Note: the PDK is modified. The flow below ran on ASAP7 with modified .lib files, in which the cells' delays, pin capacitances and power were randomly rescaled. The results are therefore not those of the original ASAP7. The other PDK files (.lef, .gds, wire RC) are unchanged.

File: src/rtl/fifo_sync_ctrl_pkg.sv
// Shared defaults and helpers for the synchronous FIFO controller.
package fifo_sync_ctrl_pkg;

    // Default memory address width.
    localparam int unsigned DefAw = 4;

    // Default almost-empty level.
    localparam int unsigned DefAeLvl = 2;

    // Number of entries for a given address width.
    function automatic int unsigned fifo_depth(input int unsigned aw);
        return 32'd1 << aw;
    endfunction

    // Default almost-full level: two below full.
    function automatic int unsigned fifo_def_af_lvl(input int unsigned aw);
        return fifo_depth(aw) - 2;
    endfunction

endpackage

File: src/rtl/fifo_ptr.sv
// Wrapping AW+1-bit FIFO pointer; the MSB is the wrap bit.
module fifo_ptr #(
    parameter int unsigned AW = 4
) (
    input  logic          clk_i,
    input  logic          rst_ni,
    input  logic          clr_i,
    input  logic          inc_i,
    output logic [AW-1:0] addr_o,
    output logic [AW:0]   ptr_nxt_o
);

    logic [AW:0] ptr_q;
    logic [AW:0] ptr_d;

    // Next pointer: clear wins over increment; wraps modulo 2^(AW+1).
    always_comb begin
        ptr_d = ptr_q;
        if (clr_i) begin
            ptr_d = '0;
        end else if (inc_i) begin
            ptr_d = ptr_q + {{AW{1'b0}}, 1'b1};
        end
    end

    // Pointer register with synchronous active-low reset.
    always_ff @(posedge clk_i) begin
        if (!rst_ni) begin
            ptr_q <= '0;
        end else begin
            ptr_q <= ptr_d;
        end
    end

    assign addr_o    = ptr_q[AW-1:0];
    assign ptr_nxt_o = ptr_d;

endmodule

File: src/rtl/fifo_sync_ctrl.sv
// Single-clock FIFO controller driving a dual-port memory with FWFT reads.
module fifo_sync_ctrl
    import fifo_sync_ctrl_pkg::*;
#(
    parameter int unsigned AW     = DefAw,
    parameter int unsigned AF_LVL = fifo_def_af_lvl(AW),
    parameter int unsigned AE_LVL = DefAeLvl
) (
    input  logic          I_CLK,
    input  logic          I_RST_N,
    input  logic          I_CLR,
    input  logic          I_WR_EN,
    input  logic          I_RD_EN,
    output logic          O_MEM_WR_EN,
    output logic [AW-1:0] O_MEM_WR_ADDR,
    output logic [AW-1:0] O_MEM_RD_ADDR,
    output logic          O_FULL,
    output logic          O_EMPTY,
    output logic          O_AFULL,
    output logic          O_AEMPTY,
    output logic [AW:0]   O_COUNT,
    output logic          O_OVF,
    output logic          O_UDF
);

    localparam int unsigned Depth = fifo_depth(AW);
    localparam logic [AW:0] DepthC = (AW+1)'(Depth);
    localparam logic [AW:0] AfLvlC = (AW+1)'(AF_LVL);
    localparam logic [AW:0] AeLvlC = (AW+1)'(AE_LVL);

    // Reject threshold levels that would make a flag constant or meaningless.
    if (AF_LVL < 1 || AF_LVL > Depth) begin : g_bad_af_lvl
        $error("fifo_sync_ctrl: AF_LVL out of range 1..DEPTH");
    end
    if (AE_LVL > Depth - 1) begin : g_bad_ae_lvl
        $error("fifo_sync_ctrl: AE_LVL out of range 0..DEPTH-1");
    end

    logic          wr_ok;
    logic          rd_ok;
    logic [AW:0]   wr_ptr_nxt;
    logic [AW:0]   rd_ptr_nxt;
    logic [AW:0]   count_q, count_d;
    logic          full_q, full_d;
    logic          empty_q, empty_d;
    logic          afull_q, afull_d;
    logic          aempty_q, aempty_d;
    logic          ovf_q, ovf_d;
    logic          udf_q, udf_d;

    fifo_ptr #(
        .AW (AW)
    ) u_wr_ptr (
        .clk_i     (I_CLK),
        .rst_ni    (I_RST_N),
        .clr_i     (I_CLR),
        .inc_i     (wr_ok),
        .addr_o    (O_MEM_WR_ADDR),
        .ptr_nxt_o (wr_ptr_nxt)
    );

    fifo_ptr #(
        .AW (AW)
    ) u_rd_ptr (
        .clk_i     (I_CLK),
        .rst_ni    (I_RST_N),
        .clr_i     (I_CLR),
        .inc_i     (rd_ok),
        .addr_o    (O_MEM_RD_ADDR),
        .ptr_nxt_o (rd_ptr_nxt)
    );

    // Accept decisions, next occupancy and next flag/error state.
    always_comb begin
        // Reset gating keeps the memory write enable low throughout reset.
        wr_ok = I_RST_N & I_WR_EN & ~full_q & ~I_CLR;
        rd_ok = I_RST_N & I_RD_EN & ~empty_q & ~I_CLR;

        // Pointer difference over AW+1 bits equals count + wr_ok - rd_ok.
        count_d  = wr_ptr_nxt - rd_ptr_nxt;
        full_d   = (count_d == DepthC);
        empty_d  = (count_d == '0);
        afull_d  = (count_d >= AfLvlC);
        aempty_d = (count_d <= AeLvlC);

        if (I_CLR) begin
            ovf_d = 1'b0;
            udf_d = 1'b0;
        end else begin
            ovf_d = ovf_q | (I_WR_EN & full_q);
            udf_d = udf_q | (I_RD_EN & empty_q);
        end
    end

    // Occupancy, flag and sticky error registers.
    always_ff @(posedge I_CLK) begin
        if (!I_RST_N) begin
            count_q  <= '0;
            full_q   <= 1'b0;
            empty_q  <= 1'b1;
            afull_q  <= 1'b0;
            aempty_q <= 1'b1;
            ovf_q    <= 1'b0;
            udf_q    <= 1'b0;
        end else begin
            count_q  <= count_d;
            full_q   <= full_d;
            empty_q  <= empty_d;
            afull_q  <= afull_d;
            aempty_q <= aempty_d;
            ovf_q    <= ovf_d;
            udf_q    <= udf_d;
        end
    end

    assign O_MEM_WR_EN = wr_ok;
    assign O_COUNT     = count_q;
    assign O_FULL      = full_q;
    assign O_EMPTY     = empty_q;
    assign O_AFULL     = afull_q;
    assign O_AEMPTY    = aempty_q;
    assign O_OVF       = ovf_q;
    assign O_UDF       = udf_q;

endmodule

File: config.mk
export PLATFORM = asap7
export DESIGN_NAME = fifo_sync_ctrl
export DESIGN_NICKNAME = d
export VERILOG_FILES = /design/src/rtl/fifo_sync_ctrl_pkg.sv /design/src/rtl/fifo_ptr.sv /design/src/rtl/fifo_sync_ctrl.sv
export SDC_FILE = /design/constraint.sdc
export NUM_CORES = 1
export LEC_CHECK = 0
export CORE_MARGIN = 1.2
export CORE_UTILIZATION = 48
export CORNER = TC
export DETAILED_ROUTE_END_ITERATION = 7
export DONT_BUFFER_PORTS = 1
export PLACE_DENSITY = 0.65
export SYNTH_ARGS = -nofsm -noshare
export SYNTH_HDL_FRONTEND = slang
export SYNTH_SLANG_ARGS = --single-unit
export TC_NLDM_LIB_FILES = /design/modified/asap7sc7p5t_AO_RVT_TT_nldm_211120.lib /design/modified/asap7sc7p5t_INVBUF_RVT_TT_nldm_220122.lib /design/modified/asap7sc7p5t_OA_RVT_TT_nldm_211120.lib /design/modified/asap7sc7p5t_SIMPLE_RVT_TT_nldm_211120.lib /design/modified/asap7sc7p5t_SEQ_RVT_TT_nldm_220123.lib
File: constraint.sdc
# times in ps, capacitances in fF
create_clock -name I_CLK -period 915 [get_ports I_CLK]
set_input_delay 91.5 -clock I_CLK [delete_from_list [all_inputs] [get_ports I_CLK]]
set_output_delay 91.5 -clock I_CLK [all_outputs]
set_load 2 [all_outputs]
File: asap7_excerpts/config.mk
# Excerpt of asap7/config.mk
# A value set with ?= is a default, which the design's own settings replace.
export DONT_USE_CELLS          = *x1p*_ASAP7* *xp*_ASAP7*
export DONT_USE_CELLS          += SDF* ICG*
export IO_PLACER_H             ?= M4
export IO_PLACER_V             ?= M5
export PLACE_DENSITY ?= 0.60
export MIN_ROUTING_LAYER       ?= M2
export MIN_CLK_ROUTING_LAYER   ?= M4
export MAX_ROUTING_LAYER       ?= M7
File: asap7_excerpts/tech.lef
# Excerpt of asap7/lef/asap7_tech_1x_201209.lef
LAYER M1
  TYPE ROUTING ;
  DIRECTION VERTICAL ;
  PITCH 0.036 ;
  WIDTH 0.018 ;
END M1
LAYER M2
  TYPE ROUTING ;
  DIRECTION HORIZONTAL ;
  WIDTH 0.018 ;
  PITCH 0.045 0.036 ;
END M2
LAYER M3
  TYPE ROUTING ;
  DIRECTION VERTICAL ;
  PITCH 0.036 ;
  WIDTH 0.018 ;
END M3
LAYER M4
  TYPE ROUTING ;
  DIRECTION HORIZONTAL ;
  PITCH 0.048 ;
  WIDTH 0.024 ;
END M4
LAYER M5
  TYPE ROUTING ;
  DIRECTION VERTICAL ;
  PITCH 0.048 ;
  WIDTH 0.024 ;
END M5
LAYER M6
  TYPE ROUTING ;
  DIRECTION HORIZONTAL ;
  PITCH 0.064 ;
  WIDTH 0.032 ;
END M6
LAYER M7
  TYPE ROUTING ;
  DIRECTION VERTICAL ;
  PITCH 0.064 ;
  WIDTH 0.032 ;
  TYPE ROUTING ;
  DIRECTION VERTICAL ;
END M7
# Excerpt of asap7/lef/asap7sc7p5t_28_R_1x_220121a.lef
SITE asap7sc7p5t
  CLASS CORE ;
  SIZE 0.054 BY 0.270 ;
END asap7sc7p5t
File: asap7_excerpts/setRC.tcl
# Excerpt of asap7/setRC.tcl
# kohm/um and fF/um, for estimates until the routed wires are extracted.
set_layer_rc -layer M2 -resistance 4.62311E-02 -capacitance 1.84542E-01
set_layer_rc -layer M3 -resistance 3.63251E-02 -capacitance 1.53955E-01
set_layer_rc -layer M4 -resistance 2.03083E-02 -capacitance 1.89434E-01
set_layer_rc -layer M5 -resistance 1.93005E-02 -capacitance 1.71593E-01
set_layer_rc -layer M6 -resistance 1.18619E-02 -capacitance 1.76146E-01
set_layer_rc -layer M7 -resistance 1.25311E-02 -capacitance 1.47030E-01
set_wire_rc -signal -resistance 3.23151E-02 -capacitance 1.73323E-01
set_wire_rc -clock -resistance 5.13971E-02 -capacitance 1.44549E-01
File: asap7_excerpts/modified/cells.lib
/* modified .lib (not the original values) */
/* An excerpt, not the whole library; the values are the modified ones that the flow read. It holds,
   for a selection of cell families, the type with the most instances after synthesis (run 1). Some
   cells of the worst setup path after synthesis (run 1) are included. Some of that path's arcs have
   their delay table, with only the index points near the path's slews and loads. Of an arc's
   conditions, only those that set its delay on the path are kept. The other tables are samples, cut
   to their first index points. All files have the units and conditions of the first. Everything
   else is left out. */
/* /design/modified/asap7sc7p5t_AO_RVT_TT_nldm_211120.lib (modified) */
library (asap7sc7p5t_AO_RVT_TT_nldm_211120) {
  delay_model : table_lookup;
  capacitive_load_unit (1,ff);
  leakage_power_unit : "1pW";
  time_unit : "1ps";
  voltage_unit : "1V";
  nom_voltage : 0.7;
  lu_table_template (delay_template_7x7_x1) {
    variable_1 : input_net_transition;
    variable_2 : total_output_net_capacitance;
  }
  cell (AO21x1_ASAP7_75t_R) {
    area : 0.08748;
    leakage_power () {
      value : 332.452;
    }
    pin (Y) {
      direction : output;
      function : "(A1 * A2) + (B)";
      max_capacitance : 46.08;
      timing () {
        related_pin : "A2";
        timing_sense : positive_unate;
        timing_type : combinational;
        cell_fall (delay_template_7x7_x1) {
          index_1 ("5, 10, 20, 40");
          index_2 ("0.72, 1.44");
          values ( \
            "28.16, 32.6545", \
            "30.2781, 34.7781", \
            "34.7745, 39.2621", \
            "42.1314, 46.8116" \
          );
        }
      }
    }
    pin (A1) {
      direction : input;
      capacitance : 0.500422;
    }
    pin (A2) {
      direction : input;
      capacitance : 0.513018;
    }
    pin (B) {
      direction : input;
      capacitance : 0.513663;
    }
  }
}
/* /design/modified/asap7sc7p5t_INVBUF_RVT_TT_nldm_220122.lib (modified) */
library (asap7sc7p5t_INVBUF_RVT_TT_nldm_211120) {
  lu_table_template (delay_template_7x7_x1) {
    variable_1 : input_net_transition;
    variable_2 : total_output_net_capacitance;
  }
  cell (BUFx2_ASAP7_75t_R) {
    area : 0.0729;
    leakage_power () {
      value : 298.773;
    }
    pin (Y) {
      direction : output;
      function : "A";
      max_capacitance : 92.16;
    }
    pin (A) {
      direction : input;
      capacitance : 0.566336;
    }
  }
  cell (BUFx6f_ASAP7_75t_R) {
    area : 0.1458;
    pin (Y) {
      direction : output;
      function : "A";
      max_capacitance : 184.32;
      timing () {
        related_pin : "A";
        timing_sense : positive_unate;
        timing_type : combinational;
        cell_rise (delay_template_7x7_x1) {
          index_1 ("5, 10");
          index_2 ("5.76, 11.52, 23.04");
          values ( \
            "21.5591, 26.9173, 36.9309", \
            "23.7339, 29.0997, 39.1124" \
          );
        }
      }
    }
    pin (A) {
      direction : input;
      capacitance : 1.27504;
    }
  }
  cell (INVx1_ASAP7_75t_R) {
    area : 0.04374;
    leakage_power () {
      value : 98.2249;
    }
    pin (Y) {
      direction : output;
      function : "!A";
      max_capacitance : 46.08;
    }
    pin (A) {
      direction : input;
      capacitance : 0.533138;
    }
  }
  cell (INVx3_ASAP7_75t_R) {
    area : 0.0729;
    pin (Y) {
      direction : output;
      function : "!A";
      max_capacitance : 92.16;
      timing () {
        related_pin : "A";
        timing_sense : negative_unate;
        timing_type : combinational;
        cell_fall (delay_template_7x7_x1) {
          index_1 ("5, 10, 20, 40");
          index_2 ("2.88, 5.76");
          values ( \
            "13.2107, 19.5358", \
            "16.6913, 22.9672", \
            "21.9756, 29.9406", \
            "29.0442, 39.9802" \
          );
        }
      }
    }
    pin (A) {
      direction : input;
      capacitance : 1.5195;
    }
  }
}
/* /design/modified/asap7sc7p5t_OA_RVT_TT_nldm_211120.lib (modified) */
library (asap7sc7p5t_OA_RVT_TT_nldm_211120) {
  lu_table_template (delay_template_7x7_x1) {
    variable_1 : input_net_transition;
    variable_2 : total_output_net_capacitance;
  }
  cell (OA21x2_ASAP7_75t_R) {
    area : 0.10206;
    pin (Y) {
      direction : output;
      function : "(A1 * B) + (A2 * B)";
      max_capacitance : 92.16;
      timing () {
        related_pin : "B";
        timing_sense : positive_unate;
        timing_type : combinational;
        when : "(A1 * !A2)";
        cell_rise (delay_template_7x7_x1) {
          index_1 ("40, 80");
          index_2 ("1.44, 2.88");
          values ( \
            "33.1036, 37.3012", \
            "39.9938, 44.3056" \
          );
        }
      }
    }
    pin (A1) {
      direction : input;
      capacitance : 0.42156;
    }
    pin (A2) {
      direction : input;
      capacitance : 0.444517;
    }
    pin (B) {
      direction : input;
      capacitance : 0.435217;
    }
  }
  cell (OAI21x1_ASAP7_75t_R) {
    area : 0.11664;
    leakage_power () {
      value : 379.63;
    }
    pin (Y) {
      direction : output;
      function : "(!A1 * !A2) + (!B)";
      max_capacitance : 46.08;
    }
    pin (A1) {
      direction : input;
      capacitance : 0.845424;
    }
    pin (A2) {
      direction : input;
      capacitance : 0.723898;
    }
    pin (B) {
      direction : input;
      capacitance : 0.950524;
    }
  }
}
/* /design/modified/asap7sc7p5t_SIMPLE_RVT_TT_nldm_211120.lib (modified) */
library (asap7sc7p5t_SIMPLE_RVT_TT_nldm_211120) {
  lu_table_template (delay_template_7x7_x1) {
    variable_1 : input_net_transition;
    variable_2 : total_output_net_capacitance;
  }
  power_lut_template (power_template_7x7_x1) {
    variable_1 : input_transition_time;
    variable_2 : total_output_net_capacitance;
  }
  cell (AND2x2_ASAP7_75t_R) {
    area : 0.08748;
    leakage_power () {
      value : 203.709;
    }
    pin (Y) {
      direction : output;
      function : "(A * B)";
      max_capacitance : 92.16;
      timing () {
        related_pin : "A";
        timing_sense : positive_unate;
        timing_type : combinational;
        cell_rise (delay_template_7x7_x1) {
          index_1 ("5, 10");
          index_2 ("1.44, 2.88");
          values ( \
            "22.3686, 26.4934", \
            "23.763, 27.8753" \
          );
        }
      }
      internal_power () {
        related_pin : "B";
        rise_power (power_template_7x7_x1) {
          index_1 ("5, 10");
          index_2 ("1.44, 2.88");
          values ( \
            "0.134825, 0.140928", \
            "0.132221, 0.138257" \
          );
        }
      }
    }
    pin (A) {
      direction : input;
      capacitance : 0.41566;
    }
    pin (B) {
      direction : input;
      capacitance : 0.452637;
    }
  }
  cell (FAx1_ASAP7_75t_R) {
    area : 0.20412;
    leakage_power () {
      value : 570.788;
    }
    pin (CON) {
      direction : output;
      function : "(!A * !B) + (!A * !CI) + (!B * !CI)";
      max_capacitance : 46.08;
      timing () {
        related_pin : "B";
        timing_sense : negative_unate;
        timing_type : combinational;
        when : "(!A * CI)";
        cell_rise (delay_template_7x7_x1) {
          index_1 ("20, 40");
          index_2 ("1.44, 2.88");
          values ( \
            "40.0651, 54.8064", \
            "48.2317, 62.9751" \
          );
        }
      }
    }
    pin (SN) {
      direction : output;
      function : "(A * B * !CI) + (A * !B * CI) + (!A * B * CI) + (!A * !B * !CI)";
      max_capacitance : 46.08;
    }
    pin (A) {
      direction : input;
      capacitance : 1.79042;
    }
    pin (B) {
      direction : input;
      capacitance : 1.95678;
    }
    pin (CI) {
      direction : input;
      capacitance : 1.46457;
    }
  }
  cell (NAND2x2_ASAP7_75t_R) {
    area : 0.1458;
    leakage_power () {
      value : 448.879;
    }
    pin (Y) {
      direction : output;
      function : "(!A) + (!B)";
      max_capacitance : 92.16;
      timing () {
        related_pin : "A";
        timing_sense : negative_unate;
        timing_type : combinational;
        cell_rise (delay_template_7x7_x1) {
          index_1 ("5, 10, 20");
          index_2 ("1.44, 2.88, 5.76");
          values ( \
            "19.1729, 24.82, 35.4507", \
            "22.3228, 27.8929, 38.8554", \
            "29.1017, 34.7634, 45.6368" \
          );
        }
      }
    }
    pin (A) {
      direction : input;
      capacitance : 1.36466;
    }
    pin (B) {
      direction : input;
      capacitance : 1.44806;
    }
  }
  cell (NOR2x1_ASAP7_75t_R) {
    area : 0.08748;
    leakage_power () {
      value : 212.543;
    }
    pin (Y) {
      direction : output;
      function : "(!A * !B)";
      max_capacitance : 46.08;
      timing () {
        related_pin : "A";
        timing_sense : negative_unate;
        timing_type : combinational;
        cell_rise (delay_template_7x7_x1) {
          index_1 ("5, 10, 20");
          index_2 ("0.72, 1.44");
          values ( \
            "12.8197, 16.695", \
            "14.8966, 18.8025", \
            "18.1941, 22.5404" \
          );
        }
      }
    }
    pin (A) {
      direction : input;
      capacitance : 1.02139;
    }
    pin (B) {
      direction : input;
      capacitance : 1.03752;
    }
  }
  cell (OR2x2_ASAP7_75t_R) {
    area : 0.08748;
    leakage_power () {
      value : 238.796;
    }
    pin (Y) {
      direction : output;
      function : "(A) + (B)";
      max_capacitance : 92.16;
    }
    pin (A) {
      direction : input;
      capacitance : 0.53712;
    }
    pin (B) {
      direction : input;
      capacitance : 0.55201;
    }
  }
  cell (OR4x1_ASAP7_75t_R) {
    area : 0.10206;
    pin (Y) {
      direction : output;
      function : "(A) + (B) + (C) + (D)";
      max_capacitance : 46.08;
      timing () {
        related_pin : "C";
        timing_sense : positive_unate;
        timing_type : combinational;
        cell_fall (delay_template_7x7_x1) {
          index_1 ("20, 40, 80");
          index_2 ("0.72, 1.44");
          values ( \
            "58.5656, 64.6944", \
            "64.353, 70.4622", \
            "73.3571, 79.7391" \
          );
        }
      }
    }
    pin (A) {
      direction : input;
      capacitance : 0.631946;
    }
    pin (B) {
      direction : input;
      capacitance : 0.584966;
    }
    pin (C) {
      direction : input;
      capacitance : 0.580644;
    }
    pin (D) {
      direction : input;
      capacitance : 0.601266;
    }
  }
  cell (XNOR2x1_ASAP7_75t_R) {
    area : 0.17496;
    pin (Y) {
      direction : output;
      function : "(A * B) + (!A * !B)";
      max_capacitance : 46.08;
      timing () {
        related_pin : "A";
        timing_sense : positive_unate;
        timing_type : combinational;
        when : "B";
        cell_rise (delay_template_7x7_x1) {
          index_1 ("20, 40");
          index_2 ("1.44, 2.88, 5.76, 11.52");
          values ( \
            "40.4783, 46.085, 55.8824, 74.2767", \
            "48.8699, 54.5111, 64.372, 82.8434" \
          );
        }
      }
    }
    pin (A) {
      direction : input;
      capacitance : 1.3828;
    }
    pin (B) {
      direction : input;
      capacitance : 1.37988;
    }
  }
  cell (XNOR2x2_ASAP7_75t_R) {
    area : 0.16038;
    leakage_power () {
      value : 598.439;
    }
    pin (Y) {
      direction : output;
      function : "(A * B) + (!A * !B)";
      max_capacitance : 92.16;
      internal_power () {
        related_pin : "B";
        when : "!A";
        rise_power (power_template_7x7_x1) {
          index_1 ("5, 10, 20");
          index_2 ("1.44, 2.88");
          values ( \
            "0.558248, 0.567183", \
            "0.553734, 0.562299", \
            "0.547088, 0.555653" \
          );
        }
      }
    }
    pin (A) {
      direction : input;
      capacitance : 0.885116;
    }
    pin (B) {
      direction : input;
      capacitance : 0.855717;
    }
  }
}
/* /design/modified/asap7sc7p5t_SEQ_RVT_TT_nldm_220123.lib (modified) */
library (asap7sc7p5t_SEQ_RVT_TT_nldm_220123) {
  lu_table_template (delay_template_7x7) {
    variable_1 : input_net_transition;
    variable_2 : total_output_net_capacitance;
  }
  power_lut_template (passive_power_template_7x1) {
    variable_1 : input_transition_time;
  }
  cell (DFFHQNx1_ASAP7_75t_R) {
    area : 0.2916;
    leakage_power () {
      value : 362.984;
    }
    pin (QN) {
      direction : output;
      function : "IQN";
      max_capacitance : 46.08;
      timing () {
        related_pin : "CLK";
        timing_sense : non_unate;
        timing_type : rising_edge;
        cell_rise (delay_template_7x7) {
          index_1 ("5, 10");
          index_2 ("0.72, 1.44, 2.88");
          values ( \
            "77.3612, 85.4015, 98.4966", \
            "80.2086, 88.258, 101.356" \
          );
        }
      }
    }
    pin (CLK) {
      direction : input;
      capacitance : 0.460494;
      internal_power () {
        when : "(!D * !QN)";
        fall_power (passive_power_template_7x1) {
          index_1 ("5, 10");
          values ( \
            "0.642697, 0.638854" \
          );
        }
      }
    }
    pin (D) {
      direction : input;
      capacitance : 0.542057;
    }
    ff (IQN,IQNN) {
      clocked_on : "CLK";
      next_state : "!D";
    }
  }
}
# results with the modified .lib
Use of the excerpt's cells after synthesis (run 1)
{"cell_type": "DFFHQNx1", "n": 21, "total_area_um2": 6.124}
{"cell_type": "INVx1", "n": 20, "total_area_um2": 0.875}
{"cell_type": "AND2x2", "n": 17, "total_area_um2": 1.487}
{"cell_type": "BUFx2", "n": 14, "total_area_um2": 1.021}
{"cell_type": "XNOR2x2", "n": 9, "total_area_um2": 1.443}
{"cell_type": "OR2x2", "n": 5, "total_area_um2": 0.437}
{"cell_type": "OR4x1", "n": 4, "total_area_um2": 0.408}
{"cell_type": "AO21x1", "n": 4, "total_area_um2": 0.350}
{"cell_type": "NOR2x1", "n": 4, "total_area_um2": 0.350}
{"cell_type": "OAI21x1", "n": 3, "total_area_um2": 0.350}
{"cell_type": "XNOR2x1", "n": 2, "total_area_um2": 0.350}
{"cell_type": "NAND2x2", "n": 2, "total_area_um2": 0.292}
{"cell_type": "OA21x2", "n": 2, "total_area_um2": 0.204}
{"cell_type": "FAx1", "n": 1, "total_area_um2": 0.204}
{"cell_type": "BUFx6f", "n": 1, "total_area_um2": 0.146}
{"cell_type": "INVx3", "n": 1, "total_area_um2": 0.073}
{"cell_type": "types not in the excerpt (15)", "n": 30, "total_area_um2": 3.514}
{"cell_type": "all cells", "n": 140, "total_area_um2": 17.627}

Worst setup path after synthesis (run 1), arc by arc
OpenSTA, ideal clock, no wires.
{"block": "synth_launch", "path_type": "input to register", "port_arrival_ps": 91.5}
{"cell_type": "BUFx6f", "arc": "A to Y", "edges": "rise to rise", "input_slew_ps": 0.0, "fanout": 10, "load_fF": 7.02, "arc_delay_ps": 20.6}
{"cell_type": "INVx3", "arc": "A to Y", "edges": "rise to fall", "input_slew_ps": 18.4, "fanout": 6, "load_fF": 4.57, "arc_delay_ps": 25.6}
{"cell_type": "OR4x1", "arc": "C to Y", "edges": "fall to fall", "input_slew_ps": 29.0, "fanout": 1, "load_fF": 0.51, "arc_delay_ps": 59.4}
{"cell_type": "AO21x1", "arc": "A2 to Y", "edges": "fall to fall", "input_slew_ps": 19.7, "fanout": 1, "load_fF": 0.57, "arc_delay_ps": 33.7}
{"cell_type": "BUFx2", "arc": "A to Y", "edges": "fall to fall", "input_slew_ps": 14.2, "fanout": 4, "load_fF": 4.69, "arc_delay_ps": 35.3}
{"cell_type": "FAx1", "arc": "B to CON", "edges": "fall to rise", "input_slew_ps": 25.5, "fanout": 3, "load_fF": 1.71, "arc_delay_ps": 45.1}
{"cell_type": "OA21x2", "arc": "B to Y", "edges": "rise to rise", "input_slew_ps": 65.2, "fanout": 1, "load_fF": 0.42, "arc_delay_ps": 34.4}
{"cell_type": "OA22x2", "arc": "B2 to Y", "edges": "rise to rise", "input_slew_ps": 10.4, "fanout": 1, "load_fF": 0.43, "arc_delay_ps": 23.3}
{"cell_type": "AO221x1", "arc": "C to Y", "edges": "rise to rise", "input_slew_ps": 9.7, "fanout": 1, "load_fF": 1.35, "arc_delay_ps": 33.2}
{"cell_type": "XNOR2x1", "arc": "A to Y", "edges": "rise to rise", "input_slew_ps": 29.3, "fanout": 5, "load_fF": 3.03, "arc_delay_ps": 50.5}
{"cell_type": "OA21x2", "arc": "A1 to Y", "edges": "rise to rise", "input_slew_ps": 56.5, "fanout": 1, "load_fF": 0.67, "arc_delay_ps": 36.8}
{"cell_type": "BUFx3", "arc": "A to Y", "edges": "rise to rise", "input_slew_ps": 11.6, "fanout": 1, "load_fF": 0.54, "arc_delay_ps": 20.3}
{"block": "synth_capture", "arrival_time_ps": 509.7, "t_required_ps": 887.6, "setup_slack_ps": 377.9}

# results with the modified .lib
==> results.txt, run 1 <==
Outcome: completed
Row count: 21
Hold Path Class: in2reg
Syn nets: 146
Sequential fraction of the synthesis area: 34.7%
RSZ-0062 raised after global routing: false
Minimum clock period after layout: 554 ps
Clk Latency, worst-skew pair: 60 ps
Setup bufs post-CTS: 0
WL M3: 109 um
Aggregate routed wire length: 249 um
CP Class: reg2reg
Nets: 135
Worst-path clk slew: 43 ps
Critical Path Start Type: register
Cell with the most instances after synthesis: DFFHQNx1
M4 Wirelength: 25 um
Top cells by count, synth: DFFHQNx1 (21), INVx1 (20), AND2x2 (17)
Clock buffer count from CTS: 3
Post-synth ARST share: 0%
Final period util: 60.6%
Global-route wire length before repair: 420 um
M4 usage: 2.21%
M2 GRT Util: 10.3%
I/O pin count: 25
Final hold violations: 0
Clk_skew: 4.44 ps
Fin Setup TNS: 0 ps
Mean area per synthesized cell: 0.126 um^2
Via density: 5.66
Synth top area share: 34.7%
Gp weighted congestion: 0.493
GR peak layer: M2
Largest area contributor in the netlist: DFFHQNx1
Required @ worst endpoint: 960 ps
Synth Warn #: 1
Lkg Pwr: 33.3 nW
Initial DRC count: 9
Synth top area cells: DFFHQNx1 (35%), AND2x2 (8.4%), XNOR2x2 (8.2%)
Share of layout cells above drive strength 1: 35.9%
Post-cts resize count: 0
HPWL Detailed: 201 um
P&R area growth vs syn: 1.32%
Cell Count Post-Placement: 166
GRT overflow: 0
H-tree depth: 1
Synthesis-stage register bit count: 21
Root Buffer Master: BUFx2
Critical Path AT: 599 ps
Power per cell area: 2540 nW/um^2
DP Area: 17.6 um^2
Pre-CTS WS: 361 ps
Max-Cap Viols: 0
Initial core utilization: 51.9%
Vias: 962
Antenna-violating nets left: 0
DRC errors left: 0
Wl on M2: 104 um
Post-CTS Hold Buffers: 0
Sink Count: 21
Core area: 34.0 um^2
Total GRT Usage: 4.70%
R2R Setup Slk: 361 ps
DRT Pass-1 Iters: 2
Critical Path End Type: register
Post-route cell area: 17.9 um^2
Max clock buf depth: 2
Die ar.: 71.6 um^2
Synthesized cell area: 17.6 um^2
Fmax: 1.80 GHz
Syn Inst Count: 140
DR WL/cell: 1.46 um
Maximum resistive drop on vdd: 0.000599 V
IO buf count: 0
TritonCTS clock tree: built
Crit path max fanout: 5
Slew @ Worst Pin: 137 ps
Chip height: 8.46 um
Final worst-path setup slack: 361 ps
Slew margin rel.: 57.1%
Vias in the first global route: 949
M3 GRT Util: 8.86%
Ant. Diodes: 0
Max Transition Viols Final: 0
Die X: 8.46 um
Final setup vio count: 0
Largest net degree at the start of global routing: 20
Primary FF master, synth: DFFHQNx1
Distinct cells, synth: 31
Final cell count without fillers: 170
## final timing paths
check                               startpoint                            to  cells after the start
hold / removal                         I_RST_N            O_EMPTY$_SDFF_PN1_                      1
setup reg to reg  u_wr_ptr.ptr_q[1]$_SDFF_PN0_             O_FULL$_SDFF_PN0_                      9
setup / recovery  u_wr_ptr.ptr_q[1]$_SDFF_PN0_             O_FULL$_SDFF_PN0_                      9
hold reg to reg   u_wr_ptr.ptr_q[4]$_SDFF_PN0_  u_wr_ptr.ptr_q[4]$_SDFF_PN0_                      2
## cell type report
type | instances | area, um^2
fillers | 174 | 16.1
flip-flops and latches | 21 | 6.12
clock inverters | 1 | 0.0437
clock buffers | 3 | 0.219
multi-input cells | 81 | 9.24
inverters | 22 | 1.01
well taps | 42 | 1.22
## per-layer routing
layer | part of all wire (%) | vias to the layer above
M7 | 0 | -
M1 | - | 401
M5 | 4.0 | 0
M6 | 0 | 0
M4 | 10 | 14
M3 | 44 | 51
M2 | 42 | 496
## registers in the layout, indices dropped and copies added, names as in the netlist
signal	cells
u_rd_ptr.ptr_q	5
u_wr_ptr.ptr_q	5
O_OVF	1
O_AFULL	1
O_EMPTY	1
O_FULL	1
O_COUNT	5
O_AEMPTY	1
O_UDF	1
## report_power, final
part           switching [mW]  internal, mW
logic                 0.00170       0.00120
registers            0.000214        0.0307
clock network         0.00797       0.00352
## kinds of logic after synthesis
logic type	Yosys count	share of synthesized area, %
AOI/OAI and AO/OA	13	8.27
xor gates and xnor gates	14	13.0
adders and majority gates	2	1.90
buffers and inverters	38	12.8
DFF	21	34.7
and+or+nand+nor	52	29.3
## worst max-delay path: stages (launching register included)
cell	delay, ps
DFFHQNx1	107
INVx1	52
OR4x1	69
AO21x1	58
FAx1	60
OA21x2	36
OA22x2	24
AO221x1	34
XNOR2x1	52
AND4x1	45
## layout by cell type, fill, tap and decap left out, types with 3 or more instances in the layout
cell,Yosys,final
DFFHQNx1,21,21
INVx1,20,21
AND2x2,17,17
XNOR2x2,9,9
AND3x1,8,8
OR2x2,5,5
AO21x1,4,4
OR4x1,4,4
NOR2x1,4,4
OR3x1,3,3
OAI21x1,3,3
BUFx2,14,3
## per-stage QoR
stage / hold slack, ps / util, % / power, mW
finish: 4.85 / 52.6 / 0.0454
detailed placement: 83.4 / 51.8 / 0.0353
global placement: 83.8 / 51.8 / 0.0353
global route: 0.304 / 52.6 / 0.0466
CTS: 1.83 / 52.6 / 0.0456
floorplan: 115 / - / 0.0360
(Power assumes the default switching activity.)
==> inputs of run 2 (changes only) <==
Settings changed: PLACE_DENSITY 0.65 to 0.68.
Clock period 915 ps to 488 ps, I/O delays scaled along.
# results with the modified .lib
==> run 2 against run 1 <==
  * The flow now finishes with violations (setup timing)
  * Cell count up 12%
  * Setup slack worse by 410 ps
  * Largest cell class unchanged
  * Design area up 12%
  * Total power up 130%
  * Clock skew up 0.95 ps
==> results.txt, run 2 (synthesis results as in run 1) <==
IO buf count: 0 (unchanged)
Clock buffer count from CTS: 3 (unchanged)
Lkg Pwr: 42.0 nW (+26%)
Clk_skew: 5.40 ps (+0.955 ps)
Top delay family on crit path: simple AND/OR/NAND/NOR gates
Chip height: 8.46 um (unchanged)
Required @ worst endpoint: 532 ps (-428 ps)
Max-Cap Viols: 0 (unchanged)
Row count: 21 (unchanged)
Largest net degree at the start of global routing: 18 (-10%)
Worst-path clk slew: 49 ps (+6 ps)
Critical path, cell by cell: NAND3x2 -> OR5x1 -> XNOR2x2 -> NAND2x2 -> XOR2x1 -> XNOR2x2 -> OR4x1 -> OAI21x1
Share of layout cells above drive strength 1: 46.3% (+10 points)
Antenna-violating nets left: 0 (unchanged)
Cell Count Post-Placement: 179 (+7.8%)
HPWL Detailed: 211 um (+5.2%)
DRT Pass-1 Iters: 3 (+1)
Commonest non-fill, non-tap cells in the layout: DFFHQNx1 (21), INVx1 (20), AND2x2 (17)
Minimum clock period after layout: 534 ps (-20.2 ps)
Wl on M2: 99 um (-4.8%)
Final period util: 109% (+49 points)
Hold Path Class: in2reg
RSZ-0062 raised after global routing: true
I/O pin count: 25 (unchanged)
DRC errors left: 0 (unchanged)
Violated checks: setup timing
H-tree depth: 1 (unchanged)
Final setup vio count: 5 (+5)
Critical Path Start Type: register
Clk Latency, worst-skew pair: 62 ps (+2 ps)
Sink Count: 21 (unchanged)
Total GRT Usage: 5.03% (+0.33 points)
Power per cell area: 5140 nW/um^2 (+100%)
Final cell count without fillers: 191 (+12%)
Global-route wire length before repair: 447 um (+6.4%)
GRT overflow: 0 (unchanged)
TritonCTS clock tree: built
Initial core utilization: 51.9% (unchanged)
Vias: 1074 (+12%)
Die ar.: 71.6 um^2 (unchanged)
Vias in the first global route: 1030 (+8.5%)
Max Transition Viols Final: 0 (unchanged)
Fin Setup TNS: -161 ps (-161 ps)
Gp weighted congestion: 0.506 (+2.7%)
Fmax: 1.87 GHz (+3.8%)
Nets: 156 (+16%)
Worst Path Buf+Inv: 0 (-1)
M4 Wirelength: 26 um (+4.0%)
Die X: 8.46 um (unchanged)
WL M3: 125 um (+15%)
Crit path max fanout: 5 (unchanged)
CP max stage cell: DFFHQNx1
DR WL/cell: 1.39 um (-4.9%)
P&R area growth vs syn: 13.0%
Max clock buf depth: 2 (unchanged)
Critical Path AT: 578 ps (-21 ps)
Aggregate routed wire length: 266 um (+6.8%)
Initial DRC count: 20 (+11)
Final worst-path setup slack: -45.9 ps (-407 ps)
Critical Path End Type: register
Most common cell after layout, fill and taps aside: DFFHQNx1
CP Class: reg2reg
Pre-CTS WS: -49.8 ps (-411 ps)
Final hold violations: 0 (unchanged)
Worst path most repeated cell: XNOR2x2
Ant. Diodes: 0 (unchanged)
Via density: 5.62 (-0.63%)
Final hold slack: 6.02 ps (+1.17 ps)
Core area: 34.0 um^2 (unchanged)
Slowest stage delay, CP: 114 ps (+7 ps)
Outcome: finished, violations left
Maximum resistive drop on vdd: 0.00160 V (+170%)
Slew @ Worst Pin: 92.2 ps (-45.0 ps)
Root Buffer Master: BUFx2
Slew margin rel.: 71.2% (+14 points)
[run 2: cell count changes in the layout (fill, tap and decap cells not counted)]
cell,before,now
AND3x1,8,7
AND3x2,0,1
BUFx16f,0,1
BUFx2,3,8
BUFx3,0,16
INVx1,21,20
[run 2: timing repair]
item	4_1_cts	5_1_grt
hold endpoints to repair	21	0
setup buffers	2	1
setup endpoints to repair	5	6
hold buffers	5	0
resized for setup	0	1
pin swaps	7	3
[run 2: stage by stage]
stage	area, um^2	util [%]	total power [mW]
after global placement	18.7	55.1	0.0668
after detailed placement	18.7	55.1	0.0669
after global routing	19.9	58.6	0.105
after CTS	19.8	58.3	0.103
final	19.9	58.6	0.102
after floorplan	17.6	-	0.0675
[run 2: metal layers]
layer | up-vias | global-route usage [%] | part of all wire, %
M4 | 15 | 2.44 | 9.8
M1 | 441 | - | -
M7 | - | 0 | 0
M2 | 569 | 10.7 | 37
M5 | 0 | 1.99 | 5.3
M6 | 0 | 0 | 0
M3 | 49 | 9.64 | 47
[run 2: area by class of cell]
type                       count  area (um^2)
inverter                      22         1.01
tap                           42         1.22
multi-input combinational     81         9.26
fill                         197         14.1
sequential                    21         6.12
timing repair buffer          21         1.76
clock buffer                   4        0.539
[run 2: final timing paths]
| kind | start | to | slack (ps) | cells past startpoint |
|---|---|---|---|---|
| worst min register to register | u_wr_ptr.ptr_q[4]$_SDFF_PN0_ | u_wr_ptr.ptr_q[4]$_SDFF_PN0_ | 131 | 2 |
| worst min-delay path | I_RST_N | O_AEMPTY$_SDFF_PN1_ | 6 | 2 |
| worst max-delay path | O_EMPTY$_SDFF_PN1_ | O_EMPTY$_SDFF_PN1_ | -46 | 8 |
| worst max register to register | O_EMPTY$_SDFF_PN1_ | O_EMPTY$_SDFF_PN1_ | -46 | 8 |
[run 2: power breakdown]
| part | switching, mW | internal, mW | leakage [nW] |
|---|---|---|---|
| Combinational | 0.00424 | 0.00344 | 33.2 |
| Clock | 0.0168 | 0.0199 | 1.57 |
| Sequential | 0.000361 | 0.0576 | 7.26 |
| Total | 0.0214 | 0.0809 | 42.0 |
==> inputs of run 3 (changes only) <==
Settings changed: TNS_END_PERCENT set to 20.
# results with the modified .lib
==> run 3 against run 2 <==
  * The flow still finishes with violations (setup timing)
  * Worst hold slack gained 6.6 ps
  * Die area did not move
  * Global-route usage decreased by 0.26 points
  * Non-clock buffer count increased by 6
  * Sequential share of layout area is 0.47 points lower
  * Design area up 1.5%
  * Register-to-register slack hardly changed
  * Setup slack better by 0.089 ps
  * Combinational power grew 2%
  * Cell count increased by 3.1%
  * Critical endpoint unchanged
  * Largest cell class unchanged
  * Largest power group unchanged
==> results.txt, run 3 (synthesis results as in run 1) <==
M4 Wirelength: 27 um (+3.8%)
Sink Count: 21 (unchanged)
Die X: 8.46 um (unchanged)
Required @ worst endpoint: 529 ps (-3 ps)
Global-route wire length before repair: 439 um (-1.8%)
Aggregate routed wire length: 262 um (-1.5%)
Maximum resistive drop on vdd: 0.00154 V (-3.6%)
Fmax: 1.87 GHz (about the same)
Internal power: 0.0678 mW (-16%)
Post-route cell area: 20.2 um^2 (+1.5%)
DR WL/cell: 1.33 um (-4.5%)
Clk_skew: 4.49 ps (-0.903 ps)
Multi-input logic area: 9.33 um^2 (+0.79%)
Lkg Pwr: 43.5 nW (+3.6%)
R2r worst-path depth: 9 (+1)
Slew @ Worst Pin: 75.8 ps (-16.5 ps)
Outcome: finished, violations left
Switch share: 21.8% (+0.88 points)
Power per cell area: 4290 nW/um^2 (-17%)
IO buf count: 0 (unchanged)
Fin Setup TNS: -172 ps (-11.0 ps)
Worst-path clk slew: 41 ps (-8 ps)
Clk Latency, worst-skew pair: 59 ps (-3 ps)
WHS Path Cells: 2 (unchanged)
Slew margin rel.: 76.3% (+5.1 points)
CP Class: reg2reg
DRC errors left: 0 (unchanged)
Share of layout cells above drive strength 1: 48.4% (+2.1 points)
Final cell count without fillers: 197 (+3.1%)
Clock Power Share: 24.1% (-12 points)
Hold wc startpoint: I_RST_N
Ant. Diodes: 0 (unchanged)
DP Area: 19.3 um^2 (+2.8%)
RSZ-0062 raised after global routing: true
Final period util: 109% (about the same)
Gp weighted congestion: 0.483 (-4.7%)
Vias in the first global route: 1042 (+1.2%)
Hold Path Class: in2reg
DRT Pass-1 Iters: 2 (-1)
Largest net degree at the start of global routing: 17 (-1)
R2R Path End: O_EMPTY$_SDFF_PN1_
TritonCTS clock tree: built
WL M3: 117 um (-6.4%)
Min-Delay Endpoint: O_AEMPTY$_SDFF_PN1_
H-tree depth: 1 (unchanged)
Net Sw Power: 0.0189 mW (-12%)
Logic pwr share: 9.1% (+1.6 points)
Via density: 5.52 (-1.9%)
Final worst-path setup slack: -45.8 ps (+0.0886 ps)
GRT overflow: 0 (unchanged)
Clock buffer count from CTS: 3 (unchanged)
Fillcell total: 182 (-7.6%)
Initial core utilization: 51.9% (unchanged)
Antenna-violating nets left: 0 (unchanged)
Minimum clock period after layout: 534 ps (-0.0886 ps)
Nets: 162 (+3.8%)
Max Transition Viols Final: 0 (unchanged)
Die ar.: 71.6 um^2 (unchanged)
Critical Path End Type: register
Chip height: 8.46 um (unchanged)
Max clock buf depth: 2 (unchanged)
Initial DRC count: 15 (-25%)
Crit path max fanout: 6 (+1)
Violated checks: setup timing
Final hold violations: 0 (unchanged)
Wl on M2: 102 um (+3.0%)
Total GRT Usage: 4.77% (-0.26 points)
Vias: 1087 (+1.2%)
Critical Path Start Type: register
Pre-CTS WS: -49.1 ps (+0.712 ps)
Register area: 6.12 um^2 (unchanged)
I/O pin count: 25 (unchanged)
R2R Setup Slk: -46 ps (about the same)
Max-Cap Viols: 0 (unchanged)
Post-layout util: 59.5% (+0.90 points)
Root Buffer Master: BUFx2
Row count: 21 (unchanged)
Critical Path AT: 574 ps (-4 ps)
Worst setup startpoint: O_EMPTY$_SDFF_PN1_
Core area: 34.0 um^2 (unchanged)
Reg power frac: 66.9% (+10 points)
HPWL Detailed: 210 um (-0.38%)
Launching point of the worst reg2reg path: O_EMPTY$_SDFF_PN1_
Cell Count Post-Placement: 185 (+3.4%)
P&R area growth vs syn: 14.7%
Final setup vio count: 5 (unchanged)
Commonest non-fill, non-tap cells in the layout: DFFHQNx1 (21), INVx1 (21), BUFx3 (21)
[run 3: cell type report]
type / count / share of cell area (%)
clock buffers: 3 / 1.08
clock inverters: 1 / 0.216
inverters: 22 / 4.97
multi-input cells: 81 / 46.1
flip-flops and latches: 21 / 30.3
well taps: 42 / 6.06
repair buffers: 27 / 11.2
[run 3: worst max-delay path by stage]
stage | endpoint | slack, ps
3_5_place_dp | O_EMPTY$_SDFF_PN1_ | -49
5_1_grt | O_EMPTY$_SDFF_PN1_ | -61
4_1_cts | O_EMPTY$_SDFF_PN1_ | -51
6_report | O_EMPTY$_SDFF_PN1_ | -46
3_3_place_gp | O_FULL$_SDFF_PN0_ | -42
2_1_floorplan | O_AFULL$_SDFF_PN0_ | -36
[run 3: what timing repair did]
item,in CTS,in global routing
hold endpoints to repair,20,0
pin swaps,11,3
hold buffers,6,0
resized for setup,1,2
setup buffers,2,0
gates cloned,0,0
endpoints found under the setup margin,6,7
[run 3: critical path: stages, from the launching register on]
cell and delay [ps]:
DFFHQNx1 113, NAND3x2 33, BUFx3 36, OR4x1 54, XNOR2x2 61, OR2x2 48
AOI21x1 20, XNOR2x2 69, OR4x1 62, OAI21x1 16
[run 3: layer usage]
metal	track usage [%]	share of wire, %
M7	0	0
M6	0	0
M5	1.80	5.3
M4	2.09	10
M3	9.09	45
M2	10.5	39
[run 3: power groups by stage]
stage / Combinational, mW / Sequential, mW / Clock [mW]
floorplan: 0.00684 / 0.0606 / 0
global placement: 0.00640 / 0.0606 / 0
detailed placement: 0.00641 / 0.0606 / 0
CTS: 0.00793 / 0.0580 / 0.0218
global route: 0.00833 / 0.0580 / 0.0229
finish: 0.00787 / 0.0580 / 0.0209
[run 3: through the flow]
step	power (mW)	hold WS (ps)
finish	0.0867	12.6
global route	0.0893	11.6
CTS	0.0877	11.4
detailed placement	0.0671	40.2
global placement	0.0670	39.9
floorplan	0.0675	72.0
